===== config.mk =====
export PLATFORM = asap7
export DESIGN_NAME = game_result_detector
export DESIGN_NICKNAME = d
export VERILOG_FILES = /design/src/rtl/game_pkg.sv /design/src/rtl/game_result_detector_line_checker.sv /design/src/rtl/game_result_detector.sv
export SDC_FILE = /design/constraint.sdc
export NUM_CORES = 1
export LEC_CHECK = 0
export BUFFER_PORTS_ARGS = -buffer_cell BUFx2_ASAP7_75t_R
export CORE_UTILIZATION = 48
export CORNER = TC
export DETAILED_ROUTE_END_ITERATION = 16
export PLACE_DENSITY = 0.78
export SLEW_MARGIN = 20
export SYNTH_ARGS = -nofsm -noshare
export SYNTH_HDL_FRONTEND = slang
export SYNTH_SLANG_ARGS = --single-unit

===== constraint.sdc =====
# times in ps, capacitances in fF
create_clock -name clk -period 520 [get_ports clk]
set_input_delay 52 -clock clk [delete_from_list [all_inputs] [get_ports clk]]
set_output_delay 52 -clock clk [all_outputs]
set_load 1 [all_outputs]

===== src/rtl/game_pkg.sv =====
// Shared types, codes and the win-line table for the game result detector.
// Imported by game_result_detector and line_checker.
package game_pkg;

    localparam logic [1:0] CELL_X = 2'b01;
    localparam logic [1:0] CELL_O = 2'b10;

    localparam logic [1:0] RES_NONE = 2'b00;
    localparam logic [1:0] RES_X    = 2'b01;
    localparam logic [1:0] RES_O    = 2'b10;
    localparam logic [1:0] RES_DRAW = 2'b11;

    localparam int N_CELLS = 9;
    localparam int N_LINES = 8;

    typedef enum logic [1:0] {
        S_IDLE,
        S_SCAN,
        S_RESOLVE
    } state_t;

    // One 12-bit entry per line: three 4-bit cell indices, first cell
    // in the top nibble. Entry 0 sits in the low 12 bits.
    localparam logic [N_LINES-1:0][11:0] LINE_TAB = {
        12'h246,
        12'h048,
        12'h258,
        12'h147,
        12'h036,
        12'h678,
        12'h345,
        12'h012
    };

    function automatic logic [1:0] cell_at(
        input logic [17:0] b,
        input logic [3:0]  idx
    );
        logic [17:0] s;
        s = b >> {idx, 1'b0};
        return s[1:0];
    endfunction

endpackage


===== src/rtl/game_result_detector_line_checker.sv =====
// Combinational check of one win line against the board snapshot.
// Ports: snap (18b board), line_idx (0..7) -> x_line_full, o_line_full.
module line_checker
    import game_pkg::*;
#(
    parameter logic [1:0] X_CODE = CELL_X,
    parameter logic [1:0] O_CODE = CELL_O
) (
    input  logic [17:0] snap,
    input  logic [2:0]  line_idx,
    output logic        x_line_full,
    output logic        o_line_full
);

    logic [11:0] cells;
    logic [1:0]  c0;
    logic [1:0]  c1;
    logic [1:0]  c2;

    always_comb begin
        cells = LINE_TAB[line_idx];
        c0    = cell_at(snap, cells[11:8]);
        c1    = cell_at(snap, cells[7:4]);
        c2    = cell_at(snap, cells[3:0]);
    end

    assign x_line_full = (c0 == X_CODE) && (c1 == X_CODE) && (c2 == X_CODE);
    assign o_line_full = (c0 == O_CODE) && (c1 == O_CODE) && (c2 == O_CODE);

endmodule


===== src/rtl/game_result_detector.sv =====
// Snapshots a 3x3 board, scans the 8 win lines one per cycle and holds
// result/win_line/board_error until clear. Ports: clk, rst_n, clear,
// eval_req, board[17:0] in; busy, done, result[1:0], win_line[2:0],
// board_error out.
module game_result_detector
    import game_pkg::*;
#(
    parameter logic [1:0] X_CODE = CELL_X,
    parameter logic [1:0] O_CODE = CELL_O
) (
    input  logic        clk,
    input  logic        rst_n,
    input  logic        clear,
    input  logic        eval_req,
    input  logic [17:0] board,
    output logic        busy,
    output logic        done,
    output logic [1:0]  result,
    output logic [2:0]  win_line,
    output logic        board_error
);

    state_t      state;
    state_t      state_nx;

    logic [17:0] snap;
    logic [2:0]  line_cnt;
    logic        x_win;
    logic        o_win;
    logic [2:0]  x_line;
    logic [2:0]  o_line;

    logic        x_full;
    logic        o_full;
    logic        snap_full;

    logic        start;
    logic        scan_en;
    logic        resolve;

    logic [1:0]  res_nx;
    logic [2:0]  line_nx;
    logic        err_nx;

    line_checker #(
        .X_CODE (X_CODE),
        .O_CODE (O_CODE)
    ) u_line_checker (
        .snap        (snap),
        .line_idx    (line_cnt),
        .x_line_full (x_full),
        .o_line_full (o_full)
    );

    always_comb begin
        snap_full = 1'b1;
        for (int i = 0; i < N_CELLS; i++) begin
            if ((snap[2*i +: 2] != X_CODE) && (snap[2*i +: 2] != O_CODE))
                snap_full = 1'b0;
        end
    end

    // X takes precedence when both players own a line; the conflict is
    // flagged separately on board_error.
    always_comb begin
        res_nx  = RES_NONE;
        line_nx = '0;
        err_nx  = 1'b0;
        if (x_win && o_win) begin
            res_nx  = RES_X;
            line_nx = x_line;
            err_nx  = 1'b1;
        end else if (x_win) begin
            res_nx  = RES_X;
            line_nx = x_line;
        end else if (o_win) begin
            res_nx  = RES_O;
            line_nx = o_line;
        end else if (snap_full) begin
            res_nx  = RES_DRAW;
        end
    end

    always_ff @(posedge clk) begin
        if (!rst_n)
            state <= S_IDLE;
        else
            state <= state_nx;
    end

    always_comb begin
        state_nx = state;
        if (clear) begin
            state_nx = S_IDLE;
        end else begin
            unique case (state)
                S_IDLE:
                    if (start)
                        state_nx = S_SCAN;
                S_SCAN:
                    if (line_cnt == 3'(N_LINES - 1))
                        state_nx = S_RESOLVE;
                S_RESOLVE:
                    state_nx = start ? S_SCAN : S_IDLE;
                default:
                    state_nx = S_IDLE;
            endcase
        end
    end

    // A request seen on the resolve edge is taken straight away when the
    // evaluation is about to report "no result", so back-to-back requests
    // on an open game run at a fixed 9-cycle cadence.
    always_comb begin
        busy    = (state != S_IDLE);
        scan_en = !clear && (state == S_SCAN);
        resolve = !clear && (state == S_RESOLVE);
        start   = !clear && eval_req &&
                  (((state == S_IDLE) && (result == RES_NONE)) ||
                   (resolve && (res_nx == RES_NONE)));
    end

    always_ff @(posedge clk) begin
        if (!rst_n) begin
            done        <= 1'b0;
            result      <= RES_NONE;
            win_line    <= '0;
            board_error <= 1'b0;
            snap        <= '0;
            line_cnt    <= '0;
            x_win       <= 1'b0;
            o_win       <= 1'b0;
            x_line      <= '0;
            o_line      <= '0;
        end else begin
            done <= resolve;
            if (clear) begin
                result      <= RES_NONE;
                win_line    <= '0;
                board_error <= 1'b0;
            end
            if (resolve) begin
                result      <= res_nx;
                win_line    <= line_nx;
                board_error <= err_nx;
            end
            if (scan_en) begin
                line_cnt <= line_cnt + 3'd1;
                if (x_full && !x_win) begin
                    x_win  <= 1'b1;
                    x_line <= line_cnt;
                end
                if (o_full && !o_win) begin
                    o_win  <= 1'b1;
                    o_line <= line_cnt;
                end
            end
            if (start) begin
                snap     <= board;
                line_cnt <= '0;
                x_win    <= 1'b0;
                o_win    <= 1'b0;
                x_line   <= '0;
                o_line   <= '0;
            end
        end
    end

endmodule


==> impl_metrics.env, run 1 <==
export IMPL_outcome="complete, no violations"
export IMPL_utilization=0.531
export IMPL_avgSynthCellArea_sq_um=0.125
export IMPL_slew_violations=0
export IMPL_cts_setup_buffers=0
export IMPL_io_pin_count=30
export IMPL_antenna_cells=0
export IMPL_syn_area_sq_um=39.0
export IMPL_grtUsageTotal=0.0754
export IMPL_drt_total_wl_um=724
export IMPL_fin_crit_sh=0.761
export IMPL_firstDrtPassIters=3
export IMPL_cts_tree="built"
export IMPL_grt_pass1_wl_um=1210
export IMPL_synth_nets=334
export IMPL_grt_max_degree=32
export IMPL_seqCellArea_sq_um=13.7
export IMPL_finalSetupViolCount=0
export IMPL_max_slew_worst_pin_slew_ps=141
export IMPL_ys_warn_count=1
export IMPL_clock_latency_ps=57
export IMPL_via_count=2804
export IMPL_grt_pass1_vias=2640
export IMPL_n_fill_cell=406
export IMPL_fin_hold_ws_ps=19.8
export IMPL_cts_root_buf="BUFx2"
export IMPL_rows=33
export IMPL_cts_clk_slew_worst_paths_ps=44
export IMPL_multi_input_area_sq_um=22.1
export IMPL_critPathKind="reg -> reg"
export IMPL_die_w_um=11.0
export IMPL_cts_buffers=5
export IMPL_finalNonFillerCells=399
export IMPL_holdBufCountCts=0
export IMPL_skew_ps=6.17
export IMPL_cp_arrival_ps=441
export IMPL_worst_slew_margin_rel=0.558
export IMPL_cp_data_required_time_ps=565
export IMPL_fp_dieH_um=11.0
export IMPL_synth_seq_area_share=0.351
export IMPL_hold_path_class="in -> reg"
export IMPL_drc_errors=0
export IMPL_ys_seq_elements=47
export IMPL_dp_cells=391
export IMPL_placed_cell_area_sq_um=41.6
export IMPL_netlist_top_cells_count="DFFHQNx1, NAND2x1, OA211x2, INVx1, AND2x2"
export IMPL_numClockSinks=47
export IMPL_syn_to_final_growth_pct=8.59
export IMPL_cts_resized=0
export IMPL_rsz0062_at_grt="false"
export IMPL_drv_cap=0
export IMPL_synth_most_common_cell="DFFHQNx1"
export IMPL_synth_top_area_frac=0.351
export IMPL_post_route_min_period_ps=396
export IMPL_fmax_mhz=2530
export IMPL_h_tree_depth=2
export IMPL_cts_buffer_depth=2
export IMPL_ir_drop_mv=1.46
export IMPL_hold_viol_final=0
export IMPL_grt_overflow_total=0
export IMPL_drive_gt1_frac=0.402
export IMPL_initial_core_util=0.489
export IMPL_final_area_sq_um=42.4
export IMPL_portBuffers=29
export IMPL_netlist_instances=312
export IMPL_synth_distinct_cells=35
export IMPL_startpoint_type="flop"
export IMPL_synth_area_top_cells="DFFHQNx1, OA211x2, NAND2x1"
export IMPL_synth_top_area_cell="DFFHQNx1"
export IMPL_worst_slack_ps=124
export IMPL_dp_worst_setup_slack_ps=128
export IMPL_wl_per_cell_um=1.81
export IMPL_dieArea_sq_um=121
export IMPL_vias_per_cell=7.03
export IMPL_drt_iter0_markers=128
export IMPL_hpwl_um=540
export IMPL_synthArstFlopShare=0
export IMPL_nNetsFinal=354
export IMPL_setup_tns_ps=0
export IMPL_core_area_sq_um=79.9
export IMPL_finalWeightedCongestion=0.595
export IMPL_ys_flop_type="DFFHQNx1"
export IMPL_leakage_nw=39.4
export IMPL_detail_route_antenna_nets=0
export IMPL_power_mw=0.202
export IMPL_crit_path_end_kind="flop"
export IMPL_cp_max_fo=17
export IMPL_power_density_mw_per_mm2=4760
## critical path: stages (launching register included)
cell      delay, ps
DFFHQNx1        118
NAND2x1          25
OA211x2          43
OR3x1            30
AO32x1           43
OR5x1            74
NAND2x1          19
OA211x2          28
## cell families (layout without fill, tap and decap cells)
kind of cell             count (synthesis)  in the layout  share of synthesized area
AND/OR/NAND/NOR                        116            116                      0.273
adder cells (fa/ha/maj)                  2              2                    0.00672
XOR/XNOR                                12             12                     0.0504
AO/OA/AOI/OAI                           80             80                      0.236
flip-flops                              47             47                      0.351
buffers and inverters                   55             76                     0.0833
## cells in the final DEF, fill, tap and decap left out, drive strengths merged, types with 5 or more instances in the layout
| master | instances |
|---|---|
| AND2 | 19 |
| AND3 | 16 |
| AND4 | 7 |
| AO21 | 11 |
| AO22 | 5 |
| BUF | 38 |
| DFFHQN | 47 |
| INV | 38 |
| NAND2 | 42 |
| OA21 | 10 |
| OA211 | 38 |
| OR2 | 12 |
| OR3 | 13 |
| XNOR2 | 12 |
## path summary, 6_finish.rpt
check / from / endpoint / slack [ps] / depth (start not counted)
worst max-delay path: u_line_checker.cells[8]$_DFF_P_ / x_line[2]$_SDFFE_PP0P_ / 124 / 7
worst min-delay path: board[16] / snap[16]$_SDFFE_PN0P_ / 20 / 2
worst max register to register: u_line_checker.cells[8]$_DFF_P_ / x_line[2]$_SDFFE_PP0P_ / 124 / 7
worst min register to register: result[0]$_SDFFE_PN0P_ / result[0]$_SDFFE_PN0P_ / 73 / 2
## cell type report
| type | instances | share of cell area |
|---|---|---|
| repair buffers | 31 | 0.0540 |
| flip-flops and latches | 47 | 0.323 |
| clock inverters | 1 | 0.00172 |
| well taps | 66 | 0.0454 |
| multi-input cells | 210 | 0.521 |
| inverters | 37 | 0.0385 |
| clock buffers | 7 | 0.0162 |
## power breakdown
| group | switching [mW] | internal [mW] | leakage (nW) | total (mW) |
|---|---|---|---|---|
| clock | 0.0347 | 0.0221 | 0.861 | 0.0569 |
| combinational | 0.0131 | 0.0169 | 28.1 | 0.0301 |
| sequential | 0.00478 | 0.110 | 10.4 | 0.115 |
## state kept, by name (all words and copies together), names as in the netlist
register and count:
line_cnt 3, snap 18, x_line 3, board_error 1, x_win 1, o_line 3, win_line 3, result 2
u_line_checker.cells 9, done 1, o_win 1, state 2
## layer usage
layer	part of all wire	track usage	wire [um]	up-vias
M1	-	-	-	1117
M2	0.39	0.173	282	1502
M3	0.49	0.148	352	149
M4	0.076	0.0171	55	36
M5	0.047	0.0297	34	0
M6	0	0	0	0
M7	0	0	0	-
(Power assumes the default switching activity.)
==> run 2, diff against run 1 <==
--- a/config.mk
+++ b/config.mk
@@ -5,11 +5,12 @@
 export SDC_FILE = /design/constraint.sdc
 export NUM_CORES = 1
 export LEC_CHECK = 0
+export ABC_AREA = 1
 export BUFFER_PORTS_ARGS = -buffer_cell BUFx2_ASAP7_75t_R
 export CORE_UTILIZATION = 48
 export CORNER = TC
 export DETAILED_ROUTE_END_ITERATION = 16
-export PLACE_DENSITY = 0.78
+export PLACE_DENSITY = 0.8
 export SLEW_MARGIN = 20
 export SYNTH_ARGS = -nofsm -noshare
 export SYNTH_HDL_FRONTEND = slang
==> constraint.sdc (replaced) <==
# times in ps, capacitances in fF
create_clock -name clk -period 354 [get_ports clk]
set_input_delay 35.4 -clock clk [delete_from_list [all_inputs] [get_ports clk]]
set_output_delay 35.4 -clock clk [all_outputs]
set_load 1 [all_outputs]
==> impl_metrics.env, run 2 <==
export IMPL_outcome="complete, no violations"
export IMPL_startpoint_type="flop"
export IMPL_power_density_mw_per_mm2=6990
export IMPL_clock_latency_ps=58
export IMPL_grt_overflow_total=0
export IMPL_grt_pass1_wl_um=1160
export IMPL_largest_reg_flops=18
export IMPL_hpwl_um=561
export IMPL_ir_drop_mv=2.37
export IMPL_mostFrequentLayoutCell="BUFx2"
export IMPL_cts_clk_slew_worst_paths_ps=46
export IMPL_firstDrtPassIters=2
export IMPL_swShare=0.280
export IMPL_synth_top_area_frac=0.326
export IMPL_max_slew_worst_pin_slew_ps=93.1
export IMPL_p_switching_mw=0.0932
export IMPL_cp_data_required_time_ps=398
export IMPL_grtUsageTotal=0.0698
export IMPL_setup_tns_ps=0
export IMPL_ys_warn_count=1
export IMPL_dieArea_sq_um=129
export IMPL_final_cell_mix="BUFx2, INVx1, DFFHQNx1"
export IMPL_power_mw=0.333
export IMPL_netlist_top_cells_count="INVx1, DFFHQNx1, AO21x1, OA21x2, NOR2x1"
export IMPL_syn_area_sq_um=42.1
export IMPL_cts_tree="built"
export IMPL_initial_core_util=0.494
export IMPL_fin_crit_sh=0.922
export IMPL_antenna_cells=0
export IMPL_finalWeightedCongestion=0.591
export IMPL_vias_per_cell=6.16
export IMPL_core_area_sq_um=85.3
export IMPL_fp_dieH_um=11.4
export IMPL_synthArstFlopShare=0
export IMPL_n_fill_cell=466
export IMPL_portBuffers=29
export IMPL_nNetsFinal=406
export IMPL_synth_seq_area_share=0.326
export IMPL_cts_buffer_depth=2
export IMPL_finalSetupViolCount=0
export IMPL_synth_nets=359
export IMPL_rows=34
export IMPL_top_register="snap"
export IMPL_h_tree_depth=2
export IMPL_ys_seq_elements=47
export IMPL_cp_max_fo=7
export IMPL_synth_distinct_cells=31
export IMPL_drt_total_wl_um=686
export IMPL_critPathKind="reg -> reg"
export IMPL_synth_area_top_cells="DFFHQNx1, AOI21x1, OA21x2"
export IMPL_slew_violations=0
export IMPL_post_route_min_period_ps=326
export IMPL_avgSynthCellArea_sq_um=0.125
export IMPL_crit_path_end_kind="flop"
export IMPL_drive_gt1_frac=0.374
export IMPL_p_clk_frac=0.313
export IMPL_grt_max_degree=30
export IMPL_cts_root_buf="BUFx2"
export IMPL_wl_per_cell_um=1.51
export IMPL_synth_top_area_cell="DFFHQNx1"
export IMPL_drt_iter0_markers=35
export IMPL_netlist_instances=337
export IMPL_hold_viol_final=0
export IMPL_io_pin_count=30
export IMPL_cp_arrival_ps=370
export IMPL_cts_buffers=5
export IMPL_ys_flop_type="DFFHQNx1"
export IMPL_leakage_nw=42.8
export IMPL_skew_ps=5.80
export IMPL_drc_errors=0
export IMPL_grt_pass1_vias=2722
export IMPL_rsz0062_at_grt="false"
export IMPL_numClockSinks=47
export IMPL_drv_cap=0
export IMPL_die_w_um=11.4
export IMPL_via_count=2790
export IMPL_worst_slew_margin_rel=0.709
export IMPL_p_seq_frac=0.507
export IMPL_cts_setup_buffers=0
export IMPL_hold_path_class="in -> reg"
export IMPL_detail_route_antenna_nets=0
export IMPL_synth_most_common_cell="INVx1"
export IMPL_fin_hold_ws_ps=8.53
export IMPL_combPwrFrac=0.180
export IMPL_fmax_mhz=3060
export IMPL_syn_to_final_growth_pct=13.2
export IMPL_p_int_mw=0.240
[run 2: cell types whose count changed after synthesis, moves of 11 or more]
| cell | delta |
|---|---|
| AO21x1 | +23 |
| OA21x2 | +22 |
| AND3x1 | -14 |
| AOI21x1 | +27 |
| OR2x2 | -11 |
| INVx1 | +12 |
| NOR2x1 | +29 |
| NAND2x1 | -30 |
| OA211x2 | -37 |
[run 2: cell type report]
type                            instances  area, sq um  share of cell area
Inverter                               56         2.62              0.0551
Clock buffer                            7        0.919              0.0193
Sequential cell                        47         13.7               0.288
Timing Repair Buffer                   52         3.92              0.0823
Multi-Input combinational cell        222         24.4               0.512
Clock inverter                          1        0.102             0.00214
Tap cell                               68         1.98              0.0416
[run 2: metrics by stage]
step | std cells | worst slack, ps | util | cell area (sq um)
6_report | 453 | 27.7 | 0.559 | 47.6
5_1_grt | 453 | 14.6 | 0.559 | 47.6
4_1_cts | 453 | 29.0 | 0.559 | 47.6
3_5_place_dp | 427 | 32.6 | 0.531 | 45.3
3_3_place_gp | 427 | 34.3 | 0.531 | 45.3
2_1_floorplan | 337 | 57.1 | - | 42.1
[run 2: path summary, 6_finish.rpt]
| path | start | end | slack [ps] | cells past startpoint |
|---|---|---|---|---|
| min reg2reg | o_line[2]$_SDFFE_PP0P_ | o_line[2]$_SDFFE_PP0P_ | 62 | 3 |
| min | board[0] | snap[0]$_SDFFE_PN0P_ | 9 | 3 |
| max reg2reg | snap[7]$_SDFFE_PN0P_ | u_line_checker.cells[9]$_DFF_P_ | 28 | 11 |
| max | snap[7]$_SDFFE_PN0P_ | u_line_checker.cells[9]$_DFF_P_ | 28 | 11 |
[run 2: cells by family after synthesis]
family          synth area share
compound gates             0.285
simple gates               0.236
buf+inv                   0.0949
flops                      0.326
xor+xnor                  0.0585
[run 2: routing by layer]
metal	global-route usage	share of wire	wire length (um)
M2	0.151	0.38	263
M5	0.0235	0.036	25
M7	0	0	0
M6	0	0	0
M3	0.146	0.50	341
M4	0.0176	0.083	57
[run 2: worst max-delay path, stage by stage, from the launching register on]
cell      delay, ps
DFFHQNx1         79
XNOR2x1          32
NOR2x1           12
AND2x2           27
INVx2             9
OAI21x1          16
OAI21x1          13
AOI21x1          41
NAND2x2          33
NOR2x1           22
INVx1            14
OAI21x1           9
[run 2: power by group through the flow]
stage | Sequential [mW] | Combinational (mW) | Clock (mW)
floorplan | 0.175 | 0.0503 | 0
global placement | 0.176 | 0.0561 | 0
detailed placement | 0.176 | 0.0565 | 0
CTS | 0.169 | 0.0601 | 0.105
global route | 0.169 | 0.0624 | 0.108
finish | 0.169 | 0.0600 | 0.104
[run 2: timing repair]
action | 4_1_cts | 5_1_grt
endpoints found under the hold margin | 18 | 0
hold buffers | 18 | 0
gates resized for setup | 0 | 0
==> run 3, diff against run 2 <==
--- a/config.mk
+++ b/config.mk
@@ -14,4 +14,6 @@
 export SLEW_MARGIN = 20
 export SYNTH_ARGS = -nofsm -noshare
 export SYNTH_HDL_FRONTEND = slang
+export SYNTH_HIERARCHICAL = 1
+export SYNTH_MINIMUM_KEEP_SIZE = 0
 export SYNTH_SLANG_ARGS = --single-unit
==> impl_metrics.env, run 3 <==
export IMPL_ir_drop_mv=1.32
export IMPL_grt_max_degree=20
export IMPL_hold_path_class="in -> reg"
export IMPL_leakage_nw=55.1
export IMPL_worst_slack_ps=-23.5
export IMPL_avgSynthCellArea_sq_um=0.117
export IMPL_power_density_mw_per_mm2=4690
export IMPL_critPathTopFamily="simple AND/OR/NAND/NOR gates"
export IMPL_synth_seq_area_share=0.247
export IMPL_portBuffers=29
export IMPL_drv_cap=0
export IMPL_grt_pass1_vias=3263
export IMPL_grtUsageTotal=0.0805
export IMPL_rows=35
export IMPL_critPathBufInv=3
export IMPL_ys_seq_elements=38
export IMPL_top_layer="M5"
export IMPL_drt_m2_wl_um=299
export IMPL_hold_viol_final=0
export IMPL_cp_data_required_time_ps=396
export IMPL_io_pin_count=30
export IMPL_synth_top_area_cell="DFFHQNx1"
export IMPL_firstDrtPassIters=3
export IMPL_p_clk_frac=0.251
export IMPL_wl_per_cell_um=1.63
export IMPL_syn_to_final_growth_pct=18.8
export IMPL_n_fill_cell=458
export IMPL_largest_reg_flops=18
export IMPL_dp_cells=506
export IMPL_fin_hold_ws_ps=2.07
export IMPL_hpwl_um=697
export IMPL_synth_distinct_cells=31
export IMPL_synthArstFlopShare=0
export IMPL_syn_area_sq_um=44.8
export IMPL_cts_clk_slew_worst_paths_ps=38
export IMPL_drive_gt1_frac=0.302
export IMPL_grt_overflow_total=0
export IMPL_synth_nets=406
export IMPL_numClockSinks=38
export IMPL_finalWeightedCongestion=0.610
export IMPL_outcome="complete, but fails checks"
export IMPL_grt_pass1_wl_um=1410
export IMPL_rsz0062_at_grt="true"
export IMPL_setup_tns_ps=-125
export IMPL_finalNonFillerCells=523
export IMPL_dieArea_sq_um=136
export IMPL_critPathKind="reg -> reg"
export IMPL_cts_tree="built"
export IMPL_finalSetupViolCount=8
export IMPL_final_cell_mix="INVx1, AOI21x1, DFFHQNx1"
export IMPL_top_register="snap"
export IMPL_core_area_sq_um=90.8
export IMPL_combPwrFrac=0.219
export IMPL_synth_most_common_cell="INVx1"
export IMPL_utilization=0.587
export IMPL_ys_flop_type="DFFHQNx1"
export IMPL_final_area_sq_um=53.3
export IMPL_drc_errors=0
export IMPL_cts_buffers=5
export IMPL_synth_top_area_frac=0.247
export IMPL_p_switching_mw=0.0782
export IMPL_netlist_top_cells_count="INVx1, AOI21x1, DFFHQNx1, NOR2x1, OAI21x1"
export IMPL_swShare=0.313
export IMPL_clock_latency_ps=54
export IMPL_crit_path_end_kind="flop"
export IMPL_wl_m3_um=456
export IMPL_die_w_um=11.7
export IMPL_fp_dieH_um=11.7
export IMPL_drt_iter0_markers=50
export IMPL_detail_route_antenna_nets=0
export IMPL_nNetsFinal=475
export IMPL_antenna_cells=0
export IMPL_cp_max_fo=7
export IMPL_mostFrequentLayoutCell="INVx1"
export IMPL_crit_path_top_delay_cell="DFFHQNx1"
export IMPL_cp_arrival_ps=420
export IMPL_netlist_instances=384
export IMPL_initial_core_util=0.494
export IMPL_p_seq_frac=0.530
export IMPL_post_route_min_period_ps=378
export IMPL_cts_root_buf="BUFx2"
export IMPL_wl_m4_um=64
export IMPL_worstPathCellList="INVx2 -> BUFx3 -> XNOR2x2 -> NAND2x2 -> AO21x1 -> BUFx3 -> AOI21x1 -> NOR2x1 -> NOR2x1 -> NAND2x1 -> NOR2x2 -> AND3x4 -> NOR2x1 -> AO21x1 -> AND3x1"
export IMPL_fin_crit_sh=1.07
export IMPL_drt_total_wl_um=855
export IMPL_p_int_mw=0.172
export IMPL_startpoint_type="flop"
export IMPL_skew_ps=6.86
export IMPL_violations="negative setup slack"
export IMPL_vias_per_cell=6.33
export IMPL_slowest_delay_ps=61
export IMPL_worst_slew_margin_rel=0.713
export IMPL_cts_buffer_depth=2
export IMPL_crit_top_cell="NOR2x1"
export IMPL_ys_warn_count=33
export IMPL_synth_area_top_cells="DFFHQNx1, AOI21x1, NAND3x1"
export IMPL_placed_cell_area_sq_um=51.1
export IMPL_slew_violations=0
export IMPL_fmax_mhz=2650
export IMPL_max_slew_worst_pin_slew_ps=91.9
export IMPL_h_tree_depth=2
export IMPL_via_count=3313
run 3: cell count changes in the layout (fill, tap and decap cells not counted), moves of 7 or more:
cell,before,now
BUFx3,4,36
OA21x2,32,6
BUFx6f,1,12
AND2x2,19,12
NAND3x1,10,26
DFFHQNx1,47,38
NAND2x1,12,22
BUFx2,52,36
INVx1,48,71
OAI21x1,14,33
AOI21x1,28,52
AO21x1,34,13
AND3x1,2,11
run 3: repair_timing:
| action | CTS | global route |
|---|---|---|
| pin swaps | 6 | 6 |
| cloned | 1 | 0 |
| hold endpoints to repair | 0 | 1 |
| endpoints found under the setup margin | 8 | 8 |
| hold buffers | 0 | 1 |
| gates resized for setup | 10 | 5 |
| setup buffers | 7 | 1 |
run 3: layout make-up:
type                    count  area [sq um]  area share
inverters                  78          3.53      0.0662
well taps                  70          2.04      0.0383
clock inverters             1        0.0729     0.00137
flip-flops and latches     38          11.1       0.208
multi-input cells         251          28.9       0.543
repair buffers             79          7.16       0.134
clock buffers               6         0.481     0.00903
run 3: cells by family after synthesis:
kind of cell,Yosys count,share of synthesized area
buffers and inverters,95,0.117
XOR/XNOR,15,0.0562
flip-flops,38,0.247
AND/OR/NAND/NOR,130,0.314
AO/OA/AOI/OAI,106,0.266
run 3: metrics by stage:
step | power (mW) | setup WS (ps)
final | 0.250 | -23.5
after global routing | 0.257 | -33.4
after global placement | 0.191 | -26.2
after floorplan | 0.180 | -45.1
after detailed placement | 0.192 | -36.5
after CTS | 0.250 | -17.8
run 3: layer usage:
metal / vias to the layer above / global-route usage
M7: - / 0
M6: 0 / 0
M5: 0 / 0.0242
M4: 44 / 0.0186
M3: 165 / 0.177
M2: 1765 / 0.167
M1: 1339 / -
run 3: worst paths after layout:
check | from | end | slack [ps] | cells past startpoint
setup / recovery | line_cnt[1]$_SDFFE_PP0P_ | x_line[1]$_SDFFE_PP0P_ | -24 | 15
hold / removal | board[7] | snap[7]$_SDFFE_PN0P_ | 2 | 3
setup reg to reg | line_cnt[1]$_SDFFE_PP0P_ | x_line[1]$_SDFFE_PP0P_ | -24 | 15
hold reg to reg | result[0]$_SDFFE_PN0P_ | result[0]$_SDFFE_PN0P_ | 73 | 3
run 3: tightest hold or removal path, delay by kind of cell:
family,cells,cell delay (ps)
buffers and inverters,1,16
AO/OA/AOI/OAI,1,10
AND/OR/NAND/NOR,1,14
run 3: power by group through the flow:
| stage | Sequential, mW | Combinational, mW | Clock [mW] |
|---|---|---|---|
| 2_1_floorplan | 0.138 | 0.0421 | 0 |
| 3_3_place_gp | 0.138 | 0.0526 | 0 |
| 3_5_place_dp | 0.138 | 0.0534 | 0 |
| 4_1_cts | 0.133 | 0.0542 | 0.0630 |
| 5_1_grt | 0.133 | 0.0572 | 0.0672 |
| 6_report | 0.133 | 0.0548 | 0.0626 |
